**src/rtl/axis_nibble_unpacker_pkg.sv**
```systemverilog
// Shared constants, keep/nibble conversions and FSM state type for the nibble unpacker.
// Latency: n/a (types and pure functions only).
// Backpressure: n/a.
package axis_nib_pkg;

  localparam int NIB_W    = 4;
  localparam int KEEP_W   = 8;
  localparam int DATA_W   = 16;
  localparam int BUF_NIBS = 8;
  localparam int MAX_NIBS = DATA_W / NIB_W;

  // Keep is a count of valid bits, always a multiple of a nibble.
  localparam logic [KEEP_W-1:0] KEEP_0  = 8'd0;
  localparam logic [KEEP_W-1:0] KEEP_4  = 8'd4;
  localparam logic [KEEP_W-1:0] KEEP_8  = 8'd8;
  localparam logic [KEEP_W-1:0] KEEP_12 = 8'd12;
  localparam logic [KEEP_W-1:0] KEEP_16 = 8'd16;

  typedef enum logic {RUN, FLUSH} state_t;

  // Bit count to nibble count; the low two bits are ignored and anything above 16 saturates at 4.
  function automatic logic [2:0] keep_to_nibs(input logic [KEEP_W-1:0] keep);
    logic [KEEP_W-1:0] q;
    q = keep >> 2;
    return (q >= 8'd4) ? 3'd4 : q[2:0];
  endfunction

  // Nibble count (0-4) to bit count.
  function automatic logic [KEEP_W-1:0] nibs_to_keep(input logic [2:0] nibs);
    case (nibs)
      3'd0:    return KEEP_0;
      3'd1:    return KEEP_4;
      3'd2:    return KEEP_8;
      3'd3:    return KEEP_12;
      default: return KEEP_16;
    endcase
  endfunction

  // Out-of-range beat sizes fall back to a full 4-nibble beat.
  function automatic logic [2:0] cfg_decode(input logic [2:0] cfg);
    return (cfg >= 3'd1 && cfg <= 3'd4) ? cfg : 3'd4;
  endfunction

endpackage

```
**src/rtl/axis_nibble_unpacker_if.sv**
```systemverilog
// Stream bundle: 16-bit data, bit-count keep, valid/ready/last.
// Latency: n/a (wires only).
// Backpressure: ready flows from slave back to master.
interface axis_nibble_unpacker_if;
  import axis_nib_pkg::*;

  logic [DATA_W-1:0] data;
  logic [KEEP_W-1:0] keep;
  logic              valid;
  logic              ready;
  logic              last;

  modport master (output data, keep, valid, last, input ready);
  modport slave  (input data, keep, valid, last, output ready);

endinterface

```
**src/rtl/axis_nibble_unpacker_nib_shift_buf.sv**
```systemverilog
// Eight-nibble FIFO with 0-4 nibble append and 0-4 nibble extract per cycle; head nibble sits at slot 0.
// Latency: appended nibbles are visible on out_dat the cycle after the append.
// Backpressure: none internally; the caller keeps n_out <= count and count - n_out + n_in <= 8.
module nib_shift_buf
  import axis_nib_pkg::*;
(
  input  logic              clk,
  input  logic              arst,
  input  logic [DATA_W-1:0] in_dat,
  input  logic [2:0]        n_in,
  input  logic [2:0]        n_out,
  output logic [DATA_W-1:0] out_dat,
  output logic [3:0]        count
);

  logic [NIB_W-1:0] mem     [BUF_NIBS];
  logic [NIB_W-1:0] mem_nxt [BUF_NIBS];
  logic [3:0]       rem;
  logic [3:0]       src;
  logic [3:0]       off;

  // Shift out the extracted nibbles, then place new nibbles right after the survivors.
  always_comb begin
    rem = count - {1'b0, n_out};
    src = '0;
    off = '0;
    for (int i = 0; i < BUF_NIBS; i++) begin
      src        = 4'(i) + {1'b0, n_out};
      off        = 4'(i) - rem;
      mem_nxt[i] = '0;
      if (src < count) begin
        mem_nxt[i] = mem[src[2:0]];
      end else if (4'(i) >= rem && off < {1'b0, n_in}) begin
        mem_nxt[i] = in_dat[{off[1:0], 2'b00} +: NIB_W];
      end
    end
  end

  // Storage and occupancy update.
  always_ff @(posedge clk) begin
    if (arst) begin
      count <= '0;
      for (int i = 0; i < BUF_NIBS; i++) mem[i] <= '0;
    end else begin
      count <= rem + {1'b0, n_in};
      for (int i = 0; i < BUF_NIBS; i++) mem[i] <= mem_nxt[i];
    end
  end

  assign out_dat = {mem[3], mem[2], mem[1], mem[0]};

endmodule

```
**src/rtl/axis_nibble_unpacker.sv**
```systemverilog
// Unpacks dense 16-bit nibble words into beats of a per-packet nibble count (1-4), ending each packet with one last.
// Latency: input handshake at edge k gives m.valid after edge k+1 at the earliest; 1 beat/cycle sustained at N=4.
// Backpressure: full output register holds while m.ready=0; s.ready is registered and drops when the buffer nears full or during flush.
module axis_nibble_unpacker
  import axis_nib_pkg::*;
(
  input  logic                   clk,
  input  logic                   arst,
  input  logic [2:0]             cfg_nibs,
  axis_nibble_unpacker_if.slave  s,
  axis_nibble_unpacker_if.master m
);

  state_t            state_q, state_d;
  logic [2:0]        cfg_q;
  logic              in_pkt_q;
  logic              last_done_q;
  logic              s_ready_q;
  logic              m_valid_q;
  logic              m_last_q;
  logic [KEEP_W-1:0] m_keep_q;
  logic [DATA_W-1:0] m_data_q;

  logic              s_hs;
  logic              out_free;
  logic              ld;
  logic              ld_last;
  logic [2:0]        n_in;
  logic [2:0]        n_out;
  logic [3:0]        cnt;
  logic [3:0]        cnt_d;
  logic [DATA_W-1:0] buf_dat;
  logic [DATA_W-1:0] beat_dat;

  assign s_hs     = s_ready_q && s.valid;
  assign n_in     = s_hs ? keep_to_nibs(s.keep) : 3'd0;
  assign out_free = !m_valid_q || m.ready;

  nib_shift_buf u_buf (
    .clk     (clk),
    .arst    (arst),
    .in_dat  (s.data),
    .n_in    (n_in),
    .n_out   (n_out),
    .out_dat (buf_dat),
    .count   (cnt)
  );

  // Choose the next output beat: a full N-nibble beat, a short flush tail, or an empty last beat.
  always_comb begin
    ld      = 1'b0;
    ld_last = 1'b0;
    n_out   = 3'd0;
    if (out_free) begin
      if (cnt >= {1'b0, cfg_q}) begin
        ld      = 1'b1;
        n_out   = cfg_q;
        // Closes the packet if nothing else can follow: flushing, or a zero-nibble last beat arriving now.
        ld_last = (cnt == {1'b0, cfg_q}) &&
                  ((state_q == FLUSH) || (s_hs && s.last && n_in == 3'd0));
      end else if (state_q == FLUSH && cnt != 4'd0) begin
        ld      = 1'b1;
        n_out   = cnt[2:0];
        ld_last = 1'b1;
      end else if (state_q == FLUSH && !last_done_q) begin
        ld      = 1'b1;
        ld_last = 1'b1;
      end
    end
  end

  // Zero the nibble lanes beyond the beat's count.
  always_comb begin
    beat_dat = '0;
    for (int k = 0; k < MAX_NIBS; k++) begin
      if (3'(k) < n_out) beat_dat[k*NIB_W +: NIB_W] = buf_dat[k*NIB_W +: NIB_W];
    end
  end

  // Next occupancy and packet state, used to register s.ready one cycle ahead.
  always_comb begin
    cnt_d   = cnt - {1'b0, n_out} + {1'b0, n_in};
    state_d = state_q;
    if (state_q == RUN && s_hs && s.last) begin
      state_d = FLUSH;
    end else if (state_q == FLUSH && last_done_q && out_free) begin
      state_d = RUN;
    end
  end

  // Packet FSM, per-packet config latch, registered ready and the output register.
  always_ff @(posedge clk) begin
    if (arst) begin
      state_q     <= RUN;
      cfg_q       <= 3'd4;
      in_pkt_q    <= 1'b0;
      last_done_q <= 1'b0;
      s_ready_q   <= 1'b0;
      m_valid_q   <= 1'b0;
      m_last_q    <= 1'b0;
      m_keep_q    <= '0;
      m_data_q    <= '0;
    end else begin
      state_q   <= state_d;
      s_ready_q <= (state_d == RUN) && (cnt_d <= 4'd4);
      if (s_hs) in_pkt_q <= !s.last;
      if (s_hs && !in_pkt_q) cfg_q <= cfg_decode(cfg_nibs);
      if (state_q == FLUSH && state_d == RUN) begin
        last_done_q <= 1'b0;
      end else if (ld && ld_last) begin
        last_done_q <= 1'b1;
      end
      if (ld) begin
        m_valid_q <= 1'b1;
        m_data_q  <= beat_dat;
        m_keep_q  <= nibs_to_keep(n_out);
        m_last_q  <= ld_last;
      end else if (m.ready) begin
        m_valid_q <= 1'b0;
      end
    end
  end

  assign s.ready = s_ready_q;
  assign m.valid = m_valid_q;
  assign m.data  = m_data_q;
  assign m.keep  = m_keep_q;
  assign m.last  = m_last_q;

endmodule

```
**src/flat_wrapper.sv**
```systemverilog
// flat-port wrapper written by rule: the top's interface ports become plain ports
module axis_nibble_unpacker_flat import axis_nib_pkg::*;
  (clk, arst, cfg_nibs, s_data, s_keep, s_valid, s_last, s_ready, m_data, m_keep, m_valid, m_last, m_ready);
  axis_nibble_unpacker_if s_i ();
  axis_nibble_unpacker_if m_i ();
  input  logic clk;
  input  logic arst;
  input  logic [2:0] cfg_nibs;
  input wire logic [$bits(s_i.data)-1:0] s_data;
  input wire logic [$bits(s_i.keep)-1:0] s_keep;
  input wire logic [$bits(s_i.valid)-1:0] s_valid;
  input wire logic [$bits(s_i.last)-1:0] s_last;
  output wire logic [$bits(s_i.ready)-1:0] s_ready;
  output wire logic [$bits(m_i.data)-1:0] m_data;
  output wire logic [$bits(m_i.keep)-1:0] m_keep;
  output wire logic [$bits(m_i.valid)-1:0] m_valid;
  output wire logic [$bits(m_i.last)-1:0] m_last;
  input wire logic [$bits(m_i.ready)-1:0] m_ready;
  assign s_i.data = s_data;
  assign s_i.keep = s_keep;
  assign s_i.valid = s_valid;
  assign s_i.last = s_last;
  assign s_ready = s_i.ready;
  assign m_data = m_i.data;
  assign m_keep = m_i.keep;
  assign m_valid = m_i.valid;
  assign m_last = m_i.last;
  assign m_i.ready = m_ready;
  axis_nibble_unpacker u_core (.clk(clk), .arst(arst), .cfg_nibs(cfg_nibs), .s(s_i), .m(m_i));
endmodule
```
**config.mk**
```make
export PLATFORM = ihp-sg13g2
export DESIGN_NAME = axis_nibble_unpacker_flat
export DESIGN_NICKNAME = d
export VERILOG_FILES = /design/src/rtl/axis_nibble_unpacker_pkg.sv /design/src/rtl/axis_nibble_unpacker_if.sv /design/src/rtl/axis_nibble_unpacker_nib_shift_buf.sv /design/src/rtl/axis_nibble_unpacker.sv /design/src/flat_wrapper.sv
export SDC_FILE = /design/constraint.sdc
export NUM_CORES = 1
export LEC_CHECK = 0
export ABC_AREA = 1
export ABC_CLOCK_PERIOD_IN_PS = 3400
export BUFFER_PORTS_ARGS = -buffer_cell sg13g2_buf_2
export CAP_MARGIN = 40
export CORE_AREA = 18 18 144 147
export DETAILED_ROUTE_END_ITERATION = 10
export DIE_AREA = 0 0 162 165
export PLACE_DENSITY = 0.86
export SYNTH_ARGS = -nofsm -noshare
export SYNTH_HDL_FRONTEND = slang
export SYNTH_HIERARCHICAL = 1
export SYNTH_SLANG_ARGS = --single-unit
```
**constraint.sdc**
```tcl
create_clock -name clk -period 3.4 [get_ports clk]
set_input_delay 0.51 -clock clk [delete_from_list [all_inputs] [get_ports clk]]
set_output_delay 0.51 -clock clk [all_outputs]
set_load 0.05 [all_outputs]
```
-- Word level (Yosys, flattened, before mapping)
Memories as Yosys holds them, arrays and structs flattened.
Cells that the tools add are included.
W data, S select, Z words.
- add/sub/neg operators: 17
- $mul: 0
- div/mod/pow operators: 0
- order comparisons: 33
- equal/unequal tests: 4
- shifts and indexed selects: 8
- muxes and demuxes: 48
- bitwise gates (word level): 10
- reduce and logical (&&, ||, !) cells: 34
- operators by type and width (kind ; number):
    $shiftx A16 B5 Y4 ; 8
    $mux W4 ; 28
    $lt A4 B3 Y1 ; 8
    $lt A4 B4 Y1 ; 7
    $logic_and A1 B1 Y1 ; 23
    $pmux W5 S4 ; 1
    $mux W3 ; 6
    $add A3 B3 Y4 const A ; 4
    $ge A3 B4 Y1 const A ; 4
    $sub A3 B4 Y4 const A ; 4
    $mux W1 ; 13
    $add A2 B3 Y4 const A ; 2
    $ge A1 B4 Y1 const A ; 2
    $ge A2 B4 Y1 const A ; 2
    $or A1 B1 Y1 ; 8
    $sub A1 B4 Y4 const A ; 2
    $sub A2 B4 Y4 const A ; 2
    $eq A3 B2 Y1 const B ; 2
    $ge A6 B3 Y1 const B ; 1
    $logic_not A3 Y1 ; 2
    $lt A1 B3 Y1 const A ; 2
    $lt A2 B3 Y1 const A ; 2
    $add A1 B3 Y4 const A ; 1
    $add A4 B3 Y4 ; 1
    14 further kinds ; 19
- register bits after elaboration: 37
- bits in latches: 0
- RAM bits: 32
- bits in read-only memories: 0
- input port bits: 32
- output and inout port bits: 27
- logic and storage cells: 165
- memories kept: 1
- memory list (memory ; depth ; bits a word ; read ports ; clocked after memory_dff ; write ports ; RTL line ; source):
    u_core.u_buf.mem ; 8 ; 4 ; 12 ; 0 ; 8 ; axis_nibble_unpacker_nib_shift_buf.sv:16 ; logic [NIB_W-1:0] mem [BUF_NIBS];

-- Longest topological paths before layout
Gate-level depths: netlist of run 1.
- depth in word-level cells: 12
- gate-level depth with buffers: 23
- depth with buffers taken out: 22

-- Hierarchy
Netlist of run 1, hierarchy kept.
- by module, submodules not included (module ; times used ; cells each ; area an instance (sq um)):
    nib_shift_buf ; 1 ; 676 ; 7076.0
    axis_nibble_unpacker ; 1 ; 222 ; 2946.4

-- Least setup slack after synthesis of run 1
Ideal clock, no wire load.
- path kind: input-to-reg
- from: input m_ready
- to: memory u_core.u_buf.mem[7][3]
- setup time: 0.124 ns
- arrival: 2.009 ns
- setup slack: 1.268 ns
- stages: 16
- buffers on the path: 3
- cells stage by stage: nor2b_1 > inv_1 > nor2b_1 > nand2_1 > inv_1 > buf_8 > buf_8 > nand2_1 > nand2_1 > nand2_2 > xnor2_1 > nand2_1 > o21ai_1 > buf_1 > nand4_1 > a21oi_1
- RTL lines (what ; RTL line ; source):
    from (decl) ; flat_wrapper.sv:18 ; input wire logic [$bits(m_i.ready)-1:0] m_ready;
    to (decl) ; axis_nibble_unpacker_nib_shift_buf.sv:16 ;

==> results of run 1 <==
-- per-stage QoR --
step / total power, mW / utilization [%]
2_1_floorplan: 3.26 / -
3_3_place_gp: 3.80 / 69.8
3_5_place_dp: 3.84 / 69.8
4_1_cts: 4.42 / 72.3
5_1_grt: 4.81 / 72.3
6_report: 4.48 / 72.3
-- metal layers --
metal / wire length, µm / vias to the layer above / share of wire (%) / GRT usage (%)
Metal5: 24 / - / 0.11 / 0
Metal4: 1590 / 4 / 7.3 / 0.139
Metal3: 9880 / 254 / 45 / 17.8
Metal2: 10300 / 2694 / 47 / 28.9
Metal1: - / 3180 / - / -
-- power breakdown --
part	internal [mW]	switching (mW)
Sequential	1.25	0.0796
Clock	0.354	0.210
Combinational	0.779	1.81
Total	2.38	2.10
-- cell usage in the layout (no fill, tap or decap), types with 3 or more instances in the layout --
| cell | n |
|---|---|
| sg13g2_o21ai_1 | 110 |
| sg13g2_xnor2_1 | 7 |
| sg13g2_nor2b_1 | 3 |
| sg13g2_buf_8 | 16 |
| sg13g2_mux2_1 | 4 |
| sg13g2_nand3_1 | 56 |
| sg13g2_nor2_1 | 102 |
| sg13g2_a221oi_1 | 4 |
| sg13g2_a21oi_1 | 99 |
| sg13g2_nand4_1 | 8 |
| sg13g2_tielo | 5 |
| sg13g2_a21o_1 | 12 |
| sg13g2_dfrbpq_1 | 64 |
| sg13g2_nor2_2 | 6 |
| sg13g2_inv_1 | 95 |
| sg13g2_a22oi_1 | 9 |
| sg13g2_nand2_2 | 14 |
| sg13g2_nand2_1 | 215 |
| sg13g2_tiehi | 64 |
| sg13g2_buf_1 | 51 |
| sg13g2_buf_2 | 54 |
| sg13g2_nand2b_1 | 18 |
| sg13g2_nor3_1 | 7 |
-- logic make-up (layout without fill, tap and decap cells) --
logic type | Yosys count | in the layout | share of synthesized area (%)
AO/OA/AOI/OAI | 236 | 236 | 22.3
XOR/XNOR | 8 | 8 | 1.16
buffers and inverters | 145 | 221 | 9.58
flip-flops | 64 | 64 | 31.3
multiplexers | 4 | 4 | 0.724
other | 3 | 69 | 0.217
AND/OR/NAND/NOR | 438 | 438 | 34.8
-- state kept, by name (all words and copies together), names as in the netlist --
signal              count
u_core/cfg_q            3
u_core/in_pkt_q         1
u_core/last_done_q      1
u_core/m.data          16
u_core/m.keep           3
u_core/m.last           1
u_core/m.valid          1
u_core/s.ready          1
u_core/state_q          1
u_core/u_buf/count      4
u_core/u_buf/mem       32
-- worst max path at each step --
stage	slack, ns	start	depth (start not counted)	end
after global placement	0.66	m_ready	19	u_core/u_buf/mem[3][0]
after CTS	0.65	u_core/u_buf/count[0]	22	u_core/u_buf/mem[0][1]
final	0.57	u_core/u_buf/count[0]	22	u_core/u_buf/mem[0][1]
after detailed placement	0.62	m_ready	19	u_core/u_buf/mem[3][0]
after floorplan	1.27	m_ready	16	u_core/u_buf/mem[7][3]
after global routing	0.32	u_core/u_buf/count[0]	22	u_core/u_buf/mem[0][1]
-- worst max-delay path, delay by kind of cell (launching register included) --
family | cells | cell delay (ns)
compound gates | 5 | 0.47
simple gates | 10 | 1.04
flops | 1 | 0.25
buf+inv | 7 | 0.92
-- cell type report --
cell class / instances / area [µm²] / area share [%]
clock buffer: 17 / 392 / 3.45
tie: 69 / 501 / 4.41
multi-input combinational: 686 / 5910 / 52.0
inverter: 99 / 553 / 4.88
sequential: 64 / 3140 / 27.6
timing repair buffer: 105 / 860 / 7.58
==> summary.md, run 1 <==
| Metric | Value |
|---|---|
| Status | `complete, but fails checks` |
| Failing checks | `fanout limit` |
| Area added between synthesis and finish | `13.2%` |
| Number of distinct library cell variants in the gate-level netlist after synthesis | `34` |
| Data required, critical path | `3.58 ns` |
| Power density cells | `395 nW/µm²` |
| Static power due to leakage | `306 nW` |
| Startpoint types | `flip-flop` |
| Worst slew margin relative to its limit | `85.5%` |
| Routed Antenna Nets | `0` |
| Largest net degree at the start of global routing | `17` |
| DR iter-0 viols | `406` |
| Cells along the critical path | `inv_4 -> nand2_2 -> a21oi_2 -> nor2b_2 -> nor2_2 -> nand3_1 -> o21ai_1 -> nand2_1 -> inv_1 -> inv_1 -> nand2_1 -> nand2_1 -> buf_1 -> buf_1 -> buf_1 -> nand2_1 -> o21ai_1 -> inv_1 -> nor2_1 -> a21oi_1 -> nand3_1 -> a21oi_1` |
| Slew Viols, Final | `0` |
| Netlist area before placement | `10,000 µm²` |
| Cell mode on critical path | `sg13g2_nand2_1` |
| Overflow after GRT | `0` |
| DR WL/cell | `21.0 µm` |
| Signal arrival time at the worst endpoint | `3.01 ns` |
| Number of flip-flops and latches in the synthesized netlist | `64` |
| Reg2Reg Depth | `22` |
| Final Net Count | `1,074` |
| Starting Density | `63.9%` |
| Final Setup Violations | `0` |
| Post-CTS resize count | `0` |
| Unrepaired setup endpoints after global routing | `false` |
| Post-detailed-route via-to-cell ratio | `5.90` |
| Post-route cell area | `11,300 µm²` |
| Average cell area after synthesis | `11.2 µm²` |
| Bufs on Longest Clock Path | `2` |
| Register-to-register setup slack | `0.57 ns` |
| CTS clock-pin slew for the worst setup and hold paths | `0.03 ns` |
| Combined global-route utilization of all metal layers | `11.4%` |
| Full die area | `26,700 µm²` |
| Ports placed on the boundary | `59` |
| Max-capacitance violation count | `0` |
| Number of antenna violations at the first check in global routing | `0` |
| Tapcells inserted | `0` |
| Cell depth of the worst min-delay path | `2` |
| Root buffer selected by CTS | `sg13g2_buf_4` |
| VDD IR-drop max | `12.9 mV` |
| Final period utilization | `83.3%` |
| Core region area | `15,700 µm²` |
| Count of H-tree levels built during CTS | `4` |
| # clock sinks | `64` |
| Final std cells w/o fill | `1,040` |
| Die height | `165 µm` |
| Worst setup timing slack at the placement stage | `0.619 ns` |
| Worst r2r dst | `u_core/u_buf/mem[0][1]` |
| Post-synthesis cell count | `898` |
| Sum of routed wire length over all layers | `21,800 µm` |
| Number of DRC violations after detailed routing | `0` |
| Worst slew pin tran | `0.363 ns` |
| Number of antenna cells inserted | `0` |
| Number of vias in the routed layout | `6,132` |
| Worst min path class | `reg2reg` |
| HPWL after DPL | `17,900 µm` |
| Number of CTS-inserted buffers | `17` |
| Library cell with the highest instance count after synthesis | `sg13g2_nand2_1` |
| Commonest cells post-synth | `215 x sg13g2_nand2_1, 110 x sg13g2_o21ai_1, 102 x sg13g2_nor2_1, 99 x sg13g2_a21oi_1, 95 x sg13g2_inv_1` |
| Via count of the first global-routing pass | `5,861` |
| Tightest hold margin | `0.298 ns` |
| Total count of hold-check failures in the final report | `0` |
| Post-layout minimum cycle time | `2.83 ns` |
| Filler instances | `867` |
| Synth Flop Type | `sg13g2_dfrbpq_1` |
| Post-CTS Hold Buffers | `0` |
| Max-fanout violation count | `1` |
| Yosys top cell by area | `sg13g2_dfrbpq_1` |
| Maximum cell stage delay along the critical path | `0.25 ns` |
| Fraction of layout cells with a size suffix above 1 | `9.71%` |
| Clock latency reported for the late side of the worst-skew pair | `0.33 ns` |
| Global-route wire length before repair | `35,000 µm` |
| Critical Path End Type | `flip-flop` |
| Final clock skew | `0.00561 ns` |
| Count of placed standard cells including taps | `1,023` |
| Main area contributors after synthesis | `sg13g2_dfrbpq_1 31%, sg13g2_nand2_1 16%, sg13g2_o21ai_1 10%` |
| Maximum net fanout on the critical path | `8` |
| TritonCTS clock tree | `built` |
| Highest attainable clock frequency | `353 MHz` |
| Drt first pass iters | `4` |
| Num rows | `33` |
| PnR worst setup slack | `0.569 ns` |
| Sequential share of the synthesized area | `31.3%` |
| Number of setup buffers added after CTS | `0` |
| Proportion of netlist area held by the largest area contributor | `31.3%` |
| Gpl congestion | `0.509` |
| Reg-to-reg startpoint | `u_core/u_buf/count[0]` |
| Worst-path cell with the longest stage delay | `sg13g2_dfrbpq_1` |
| Area post-placement | `11,000 µm²` |
| Startpoint of the lowest-slack hold path | `u_core/u_buf/mem[0][1]` |
| Setup TNS | `0 ns` |
| Die width | `162 µm` |
| Buffers on Ports | `51` |
| Start-to-end type of the worst setup path | `reg2reg` |
| Warning count from the yosys run | `5` |
| Capture endpoint of the worst hold path | `u_core/m.data[1]` |
Note: power is estimated with default switching activity, not from simulation.
==> run 2, diff against run 1 <==
--- a/config.mk
+++ b/config.mk
@@ -6,13 +6,13 @@
 export NUM_CORES = 1
 export LEC_CHECK = 0
 export ABC_AREA = 1
-export ABC_CLOCK_PERIOD_IN_PS = 3400
+export ABC_CLOCK_PERIOD_IN_PS = 2500
 export BUFFER_PORTS_ARGS = -buffer_cell sg13g2_buf_2
 export CAP_MARGIN = 40
-export CORE_AREA = 18 18 144 147
+export CORE_AREA = 18 18 154 157
 export DETAILED_ROUTE_END_ITERATION = 10
-export DIE_AREA = 0 0 162 165
-export PLACE_DENSITY = 0.86
+export DIE_AREA = 0 0 172 175
+export PLACE_DENSITY = 0.78
 export SYNTH_ARGS = -nofsm -noshare
 export SYNTH_HDL_FRONTEND = slang
 export SYNTH_HIERARCHICAL = 1
==> constraint.sdc (replaced) <==
create_clock -name clk -period 2.5 [get_ports clk]
set_input_delay 0.375 -clock clk [delete_from_list [all_inputs] [get_ports clk]]
set_output_delay 0.375 -clock clk [all_outputs]
set_load 0.05 [all_outputs]
==> summary.md, run 2 (synthesized netlist as in run 1, its figures left out) <==
| Metric | Value |
|---|---|
| Status | `complete, but fails checks` |
| Failing checks | `fanout limit` |
| Filler instances | `1,115 (+29%)` |
| Number of vias in the routed layout | `6,200 (+1.1%)` |
| Area of combinational cells with multiple inputs | `5950 µm² (+0.77%)` |
| Number of antenna cells inserted | `0 (unchanged)` |
| Drt first pass iters | `5 (+1)` |
| Sum of routed wire length over all layers | `22,600 µm (+3.6%)` |
| Cell mode on critical path | `sg13g2_buf_1` |
| Highest attainable clock frequency | `433 MHz (+23%)` |
| Count of H-tree levels built during CTS | `4 (unchanged)` |
| Worst slew margin relative to its limit | `84.6% (-0.91 points)` |
| Fraction of power consumed by the clock network | `12.1% (-0.5 points)` |
| Startpoint types | `flip-flop` |
| Number of antenna violations at the first check in global routing | `0 (unchanged)` |
| Gpl congestion | `0.534 (+4.8%)` |
| Maximum cell stage delay along the critical path | `0.21 ns (-0.04 ns)` |
| Switching power total | `2.93 mW (+40%)` |
| Static power due to leakage | `450 nW (+47%)` |
| Count of placed standard cells including taps | `1,047 (+2.3%)` |
| Most flop-heavy register | `u_core/u_buf/mem` |
| # clock sinks | `64 (unchanged)` |
| Number of DRC violations after detailed routing | `0 (unchanged)` |
| Clock latency reported for the late side of the worst-skew pair | `0.33 ns (about the same)` |
| Post-layout minimum cycle time | `2.31 ns (-0.521 ns)` |
| Data required, critical path | `2.70 ns (-0.88 ns)` |
| Bufs on Longest Clock Path | `2 (unchanged)` |
| Num rows | `36 (+9.1%)` |
| DR iter-0 viols | `380 (-6.4%)` |
| Setup TNS | `0 ns (unchanged)` |
| Worst-path cell with the longest stage delay | `sg13g2_dfrbpq_1` |
| Max-fanout violation count | `1 (unchanged)` |
| Starting Density | `54.4% (-9.5 points)` |
| DR WL/cell | `21.0 µm (+0.17%)` |
| Full die area | `30,100 µm² (+13%)` |
| VDD IR-drop max | `20.0 mV (+55%)` |
| Final Net Count | `1,110 (+3.4%)` |
| Share of total power in sequential cells | `28.5% (-1.2 points)` |
| Most common library cell in the layout ignoring fill and taps | `sg13g2_nand2_1` |
| CTS clock-pin slew for the worst setup and hold paths | `0.03 ns (about the same)` |
| Critical Path End Type | `flip-flop` |
| Final clock skew | `0.00991 ns (+0.00430 ns)` |
| Largest net degree at the start of global routing | `17 (unchanged)` |
| Worst min path class | `in2reg` |
| Maximum net fanout on the critical path | `8 (unchanged)` |
| Slew Viols, Final | `0 (unchanged)` |
| Final Setup Violations | `0 (unchanged)` |
| Final period utilization | `92.4% (+9.1 points)` |
| Buffers on Ports | `51 (unchanged)` |
| Via count of the first global-routing pass | `5,960 (+1.7%)` |
| Combined global-route utilization of all metal layers | `10.3% (-1.1 points)` |
| Signal arrival time at the worst endpoint | `2.51 ns (-0.50 ns)` |
| Die width | `172 µm (+6.2%)` |
| Max-capacitance violation count | `0 (unchanged)` |
| HPWL after DPL | `18,700 µm (+4.5%)` |
| Post-CTS Hold Buffers | `0 (unchanged)` |
| Number of CTS-inserted buffers | `17 (unchanged)` |
| Most used cells in the layout excluding fill and tap cells | `213 x sg13g2_nand2_1, 110 x sg13g2_o21ai_1, 96 x sg13g2_a21oi_1, 96 x sg13g2_nor2_1, 93 x sg13g2_inv_1` |
| Ports placed on the boundary | `59 (unchanged)` |
| Cell internal power dissipation | `3.39 mW (+42%)` |
| Global-route wire length before repair | `35,700 µm (+1.9%)` |
| Start-to-end type of the worst setup path | `reg2reg` |
| Flip-flop count of the largest register after layout | `32 (unchanged)` |
| Final std cells w/o fill | `1,076 (+3.5%)` |
| Core region area | `18,400 µm² (+17%)` |
| Combinational share of power | `59.4% (+1.7 points)` |
| Worst slew pin tran | `0.386 ns (+0.0227 ns)` |
| FF+latch area | `3140 µm² (unchanged)` |
| Area added between synthesis and finish | `16.9%` |
| Routed Antenna Nets | `0 (unchanged)` |
| Power density cells | `540 nW/µm² (+37%)` |
| Total count of hold-check failures in the final report | `0 (unchanged)` |
| Die height | `175 µm (+6.1%)` |
| Post-detailed-route via-to-cell ratio | `5.76 (-2.3%)` |
| TritonCTS clock tree | `built` |
| Fraction of layout cells with a size suffix above 1 | `11.2% (+1.5 points)` |
| Tapcells inserted | `0 (unchanged)` |
| Root buffer selected by CTS | `sg13g2_buf_4` |
| Overflow after GRT | `0 (unchanged)` |
| Switching share of total power | `46.4% (-0.42 points)` |
| Cells along the critical path | `inv_2 -> nand2_1 -> nor2b_2 -> nor2_2 -> nand3_1 -> o21ai_1 -> nand2_2 -> inv_4 -> buf_2 -> buf_1 -> buf_1 -> buf_1 -> mux2_1 -> nand2_1 -> inv_1 -> o21ai_1 -> a21oi_1 -> nor2_1 -> a21oi_1` |
## run 2: cell count changes in the layout (fill, tap and decap cells not counted), sizes merged
cell,before,now
buf,122,158
## run 2: worst max-delay path, delay by kind of cell (launching register included)
kind	cells	cell delay, ns
multiplexers	1	0.20
buffers and inverters	7	0.76
AO/OA/AOI/OAI	4	0.34
AND/OR/NAND/NOR	7	0.68
flip-flops	1	0.21
## run 2: worst paths after layout
check	start	endpoint	slack (ns)	depth (start not counted)
max reg2reg	u_core/u_buf/count[2]	u_core/u_buf/mem[5][3]	0.19	19
max	u_core/u_buf/count[2]	u_core/u_buf/mem[5][3]	0.19	19
min reg2reg	u_core/u_buf/mem[0][2]	u_core/m.data[2]	0.30	2
min	arst	u_core/state_q	0.24	2
## run 2: final cells by class
class	count	share of cell area, %
Inverter	99	4.79
Sequential cell	64	26.8
Tie cell	69	4.28
Timing Repair Buffer	141	10.0
Clock buffer	17	3.35
Multi-Input combinational cell	686	50.8
## run 2: timing repair
action,in CTS,in global routing
setup buffers,0,12
endpoints found under the setup margin,0,33
resized for setup,0,18
## run 2: power groups by stage
stage | clock network [mW] | logic (mW) | registers [mW]
2_1_floorplan | 0 | 2.56 | 1.88
3_3_place_gp | 0 | 3.48 | 1.81
3_5_place_dp | 0 | 3.54 | 1.81
4_1_cts | 0.774 | 3.56 | 1.80
5_1_grt | 0.819 | 4.18 | 1.82
6_report | 0.762 | 3.76 | 1.80
## run 2: metal layers
metal / share of wire, % / global-route usage [%] / routed length (µm)
Metal4: 5.0 / 0.133 / 1120
Metal5: 0 / 0 / 0
Metal3: 46 / 17.0 / 10400
Metal2: 49 / 24.7 / 11100
## run 2: stage by stage
stage                     hold WS [ns]  worst slack [ns]  utilization [%]  total power [mW]  instance area [µm²]
final                            0.238             0.190             63.6              6.32                11700
after CTS                        0.224            0.0682             62.7              6.14                11600
after detailed placement         0.292            0.0695             60.6              5.35                11200
after floorplan                  0.272             0.438                -              4.44                10500
after global routing             0.212           -0.0438             63.6              6.81                11700
after global placement           0.285             0.114             60.6              5.29                11200
==> run 3, diff against run 2 <==
--- a/config.mk
+++ b/config.mk
@@ -5,13 +5,12 @@
 export SDC_FILE = /design/constraint.sdc
 export NUM_CORES = 1
 export LEC_CHECK = 0
-export ABC_AREA = 1
 export ABC_CLOCK_PERIOD_IN_PS = 2500
 export BUFFER_PORTS_ARGS = -buffer_cell sg13g2_buf_2
 export CAP_MARGIN = 40
-export CORE_AREA = 18 18 154 157
+export CORE_AREA = 18 18 159 162
 export DETAILED_ROUTE_END_ITERATION = 10
-export DIE_AREA = 0 0 172 175
+export DIE_AREA = 0 0 177 180
 export PLACE_DENSITY = 0.78
 export SYNTH_ARGS = -nofsm -noshare
 export SYNTH_HDL_FRONTEND = slang
==> summary.md, run 3 <==
| Metric | Value |
|---|---|
| Status | `complete, but fails checks` |
| Failing checks | `fanout limit` |
| Highest attainable clock frequency | `416 MHz (-3.9%)` |
| Data required, critical path | `2.67 ns (-0.03 ns)` |
| HPWL after DPL | `19,300 µm (+3.1%)` |
| Number of flip-flops and latches in the synthesized netlist | `64 (unchanged)` |
| Total count of hold-check failures in the final report | `0 (unchanged)` |
| Most common library cell in the layout ignoring fill and taps | `sg13g2_o21ai_1` |
| Switching power total | `1.82 mW (-38%)` |
| Die height | `180 µm (+2.9%)` |
| Signal arrival time at the worst endpoint | `2.58 ns (+0.07 ns)` |
| Worst setup timing slack at the placement stage | `0.00743 ns (-0.0621 ns)` |
| # clock sinks | `64 (unchanged)` |
| Post-CTS Hold Buffers | `0 (unchanged)` |
| Worst-path cell with the longest stage delay | `sg13g2_a221oi_1` |
| Cells along the critical path | `nand2b_2 -> a221oi_1 -> or3_1 -> mux2_2 -> nor2_2 -> nor2b_2 -> a21oi_2 -> xor2_1 -> buf_1 -> xnor2_1 -> a21oi_2 -> nand2_1 -> a21oi_1` |
| Largest net degree at the start of global routing | `17 (unchanged)` |
| Number of DRC violations after detailed routing | `0 (unchanged)` |
| Root buffer selected by CTS | `sg13g2_buf_8` |
| Number of antenna violations at the first check in global routing | `0 (unchanged)` |
| Max-capacitance violation count | `0 (unchanged)` |
| Routed Antenna Nets | `0 (unchanged)` |
| Core Util, Final | `65.5% (+1.9 points)` |
| Library cell with the highest instance count after synthesis | `sg13g2_o21ai_1` |
| Worst min path class | `in2reg` |
| Num rows | `37 (+2.8%)` |
| Proportion of netlist area held by the largest area contributor | `28.9% (-2.4 points)` |
| Count of H-tree levels built during CTS | `4 (unchanged)` |
| Switching share of total power | `34.5% (-12 points)` |
| Cell mode on critical path | `sg13g2_a21oi_2` |
| Buffers on Ports | `51 (unchanged)` |
| Slew Viols, Final | `0 (unchanged)` |
| Maximum cell stage delay along the critical path | `0.21 ns (about the same)` |
| Yosys top cell by area | `sg13g2_dfrbpq_1` |
| DR iter-0 viols | `403 (+6.1%)` |
| Static power due to leakage | `489 nW (+8.7%)` |
| Final std cells w/o fill | `978 (-9.1%)` |
| Number of antenna cells inserted | `0 (unchanged)` |
| Post-layout minimum cycle time | `2.40 ns (+0.0935 ns)` |
| DR WL/cell | `25.5 µm (+21%)` |
| Global-route wire length before repair | `39,300 µm (+10%)` |
| Gpl congestion | `0.519 (-2.8%)` |
| Clock latency reported for the late side of the worst-skew pair | `0.30 ns (-0.03 ns)` |
| Number of CTS-inserted buffers | `17 (unchanged)` |
| TritonCTS clock tree | `built` |
| Die width | `177 µm (+2.9%)` |
| Startpoint types | `flip-flop` |
| Detail Route Metal4 WL | `1300 µm (+16%)` |
| Sequential share of the synthesized area | `28.9% (-2.4 points)` |
| Register-to-register setup slack | `0.1 ns (-0.09 ns)` |
| Number of vias in the routed layout | `6,259 (+0.95%)` |
| Average cell area after synthesis | `13.8 µm² (+23%)` |
| Area of combinational cells with multiple inputs | `6890 µm² (+16%)` |
| Overflow after GRT | `0 (unchanged)` |
| Most used cells in the layout excluding fill and tap cells | `106 x sg13g2_o21ai_1, 98 x sg13g2_buf_1, 88 x sg13g2_nor2_1` |
| Unrepaired setup endpoints after global routing | `true` |
| Starting Density | `55.1% (+0.72 points)` |
| Worst slew pin tran | `0.403 ns (+0.0171 ns)` |
| Fraction of power consumed by the clock network | `25.4% (+13 points)` |
| Final period utilization | `96.2% (+3.7 points)` |
| Flip-flop count of the largest register after layout | `32 (unchanged)` |
| Final Net Count | `1,012 (-8.8%)` |
| Via count of the first global-routing pass | `6,168 (+3.5%)` |
| Post-detailed-route via-to-cell ratio | `6.40 (+11%)` |
| Netlist area before placement | `10,800 µm² (+8.2%)` |
| Most flop-heavy register | `u_core/u_buf/mem` |
| Max-fanout violation count | `1 (unchanged)` |
| Count of placed standard cells including taps | `937 (-11%)` |
| Number of distinct library cell variants in the gate-level netlist after synthesis | `40 (+18%)` |
| Final clock skew | `0.0146 ns (+0.00470 ns)` |
| Combinational share of power | `42.3% (-17 points)` |
| Share of total power in sequential cells | `32.3% (+3.8 points)` |
| Synth Flop Type | `sg13g2_dfrbpq_1` |
| Area added between synthesis and finish | `18.8%` |
| Cell internal power dissipation | `3.45 mW (+1.8%)` |
| Warning count from the yosys run | `5 (unchanged)` |
| Worst slew margin relative to its limit | `83.9% (-0.68 points)` |
| Full die area | `31,900 µm² (+5.8%)` |
| Commonest cells post-synth | `106 x sg13g2_o21ai_1, 88 x sg13g2_nor2_1, 68 x sg13g2_nand2_1, 66 x sg13g2_a21oi_1, 64 x sg13g2_dfrbpq_1` |
| Power density cells | `409 nW/µm² (-24%)` |
| Start-to-end type of the worst setup path | `reg2reg` |
| CTS clock-pin slew for the worst setup and hold paths | `0.03 ns (about the same)` |
| Metal2 WL | `11,700 µm (+5.3%)` |
| Critical Path End Type | `flip-flop` |
| Metal3 routed wirelength | `11,900 µm (+14%)` |
| Final Setup Violations | `0 (unchanged)` |
| Combined global-route utilization of all metal layers | `10.5% (+0.24 points)` |
| PnR worst setup slack | `0.0962 ns (-0.0935 ns)` |
| Bufs on Longest Clock Path | `2 (unchanged)` |
| Sum of routed wire length over all layers | `24,900 µm (+10%)` |
| Ports placed on the boundary | `59 (unchanged)` |
| VDD IR-drop max | `6.66 mV (-67%)` |
| Post-synthesis cell count | `788 (-12%)` |
| Tapcells inserted | `0 (unchanged)` |
| Drt first pass iters | `4 (-1)` |
| Filler instances | `1,056 (-5.3%)` |
| FF+latch area | `3140 µm² (about the same)` |
| Fraction of layout cells with a size suffix above 1 | `11.0% (-0.20 points)` |
| Core region area | `19,700 µm² (+6.8%)` |
| Main area contributors after synthesis | `sg13g2_dfrbpq_1 29%, sg13g2_mux2_1 9.9%, sg13g2_o21ai_1 8.9%` |
| Maximum net fanout on the critical path | `7 (-1)` |
## run 3: cell types whose count changed after synthesis, moves of 13 or more
cell / previous run / this run
sg13g2_inv_1: 95 / 33
sg13g2_nor2b_1: 3 / 17
sg13g2_buf_2: 2 / 17
sg13g2_nand2_2: 14 / 1
sg13g2_nor2_1: 102 / 88
sg13g2_mux4_1: 0 / 17
sg13g2_nor3_1: 7 / 23
sg13g2_a22oi_1: 9 / 34
sg13g2_nand3_1: 56 / 12
sg13g2_mux2_1: 4 / 59
sg13g2_nand2b_1: 18 / 36
sg13g2_nand2_1: 215 / 68
sg13g2_a21oi_1: 99 / 66
## run 3: area by class of cell
cell class	count	area share [%]
Multi-Input combinational cell	625	53.5
Sequential cell	64	24.4
Timing Repair Buffer	170	11.1
Clock buffer	17	5.82
Tie cell	69	3.89
Inverter	33	1.39
## run 3: power groups by stage
stage / Sequential (mW) / Combinational (mW) / Clock (mW)
floorplan: 1.73 / 1.65 / 0
global placement: 1.71 / 2.06 / 0
detailed placement: 1.71 / 2.09 / 0
CTS: 1.70 / 2.12 / 1.35
global route: 1.72 / 2.43 / 1.40
finish: 1.70 / 2.23 / 1.34
## run 3: final timing paths
kind                    from                endpoint  cells after the start
max          u_core/cfg_q[1]  u_core/u_buf/mem[1][0]                     13
min                     arst         u_core/cfg_q[0]                      2
max reg2reg  u_core/cfg_q[1]  u_core/u_buf/mem[1][0]                     13
min reg2reg    u_core/m.last           u_core/m.last                      2
## run 3: metrics by stage
stage	setup TNS (ns)	cell area (µm²)	power [mW]	hold slack (ns)
6_report	0	12900	5.26	0.257
5_1_grt	-0.149	12900	5.55	0.253
4_1_cts	0	12600	5.17	0.251
3_5_place_dp	0	11900	3.80	0.302
3_3_place_gp	0	11900	3.77	0.296
2_1_floorplan	0	11300	3.38	0.292
## run 3: kinds of logic after synthesis
kind of cell,synth area share [%]
XOR/XNOR,2.54
AO/OA/AOI/OAI,20.6
multiplexers,16.0
flip-flops,28.9
AND/OR/NAND/NOR,24.1
buffers and inverters,7.68
other,0.201
## run 3: per-layer routing
metal,share of wire [%],track usage [%]
Metal2,47,24.8
Metal3,48,17.9
Metal4,5.2,0.0276
Metal5,0.13,0
## run 3: critical path, delay by kind of cell (launching register included)
family	cells	cell delay, ns
simple gates	5	0.82
xor+xnor	2	0.29
buf+inv	1	0.11
compound gates	4	0.66
flops	1	0.20
mux	1	0.21
## run 3: repair_timing
action	in CTS	in global routing
resized for setup	0	15
setup buffers	0	24
setup endpoints to repair	3	32
pin swaps	1	10
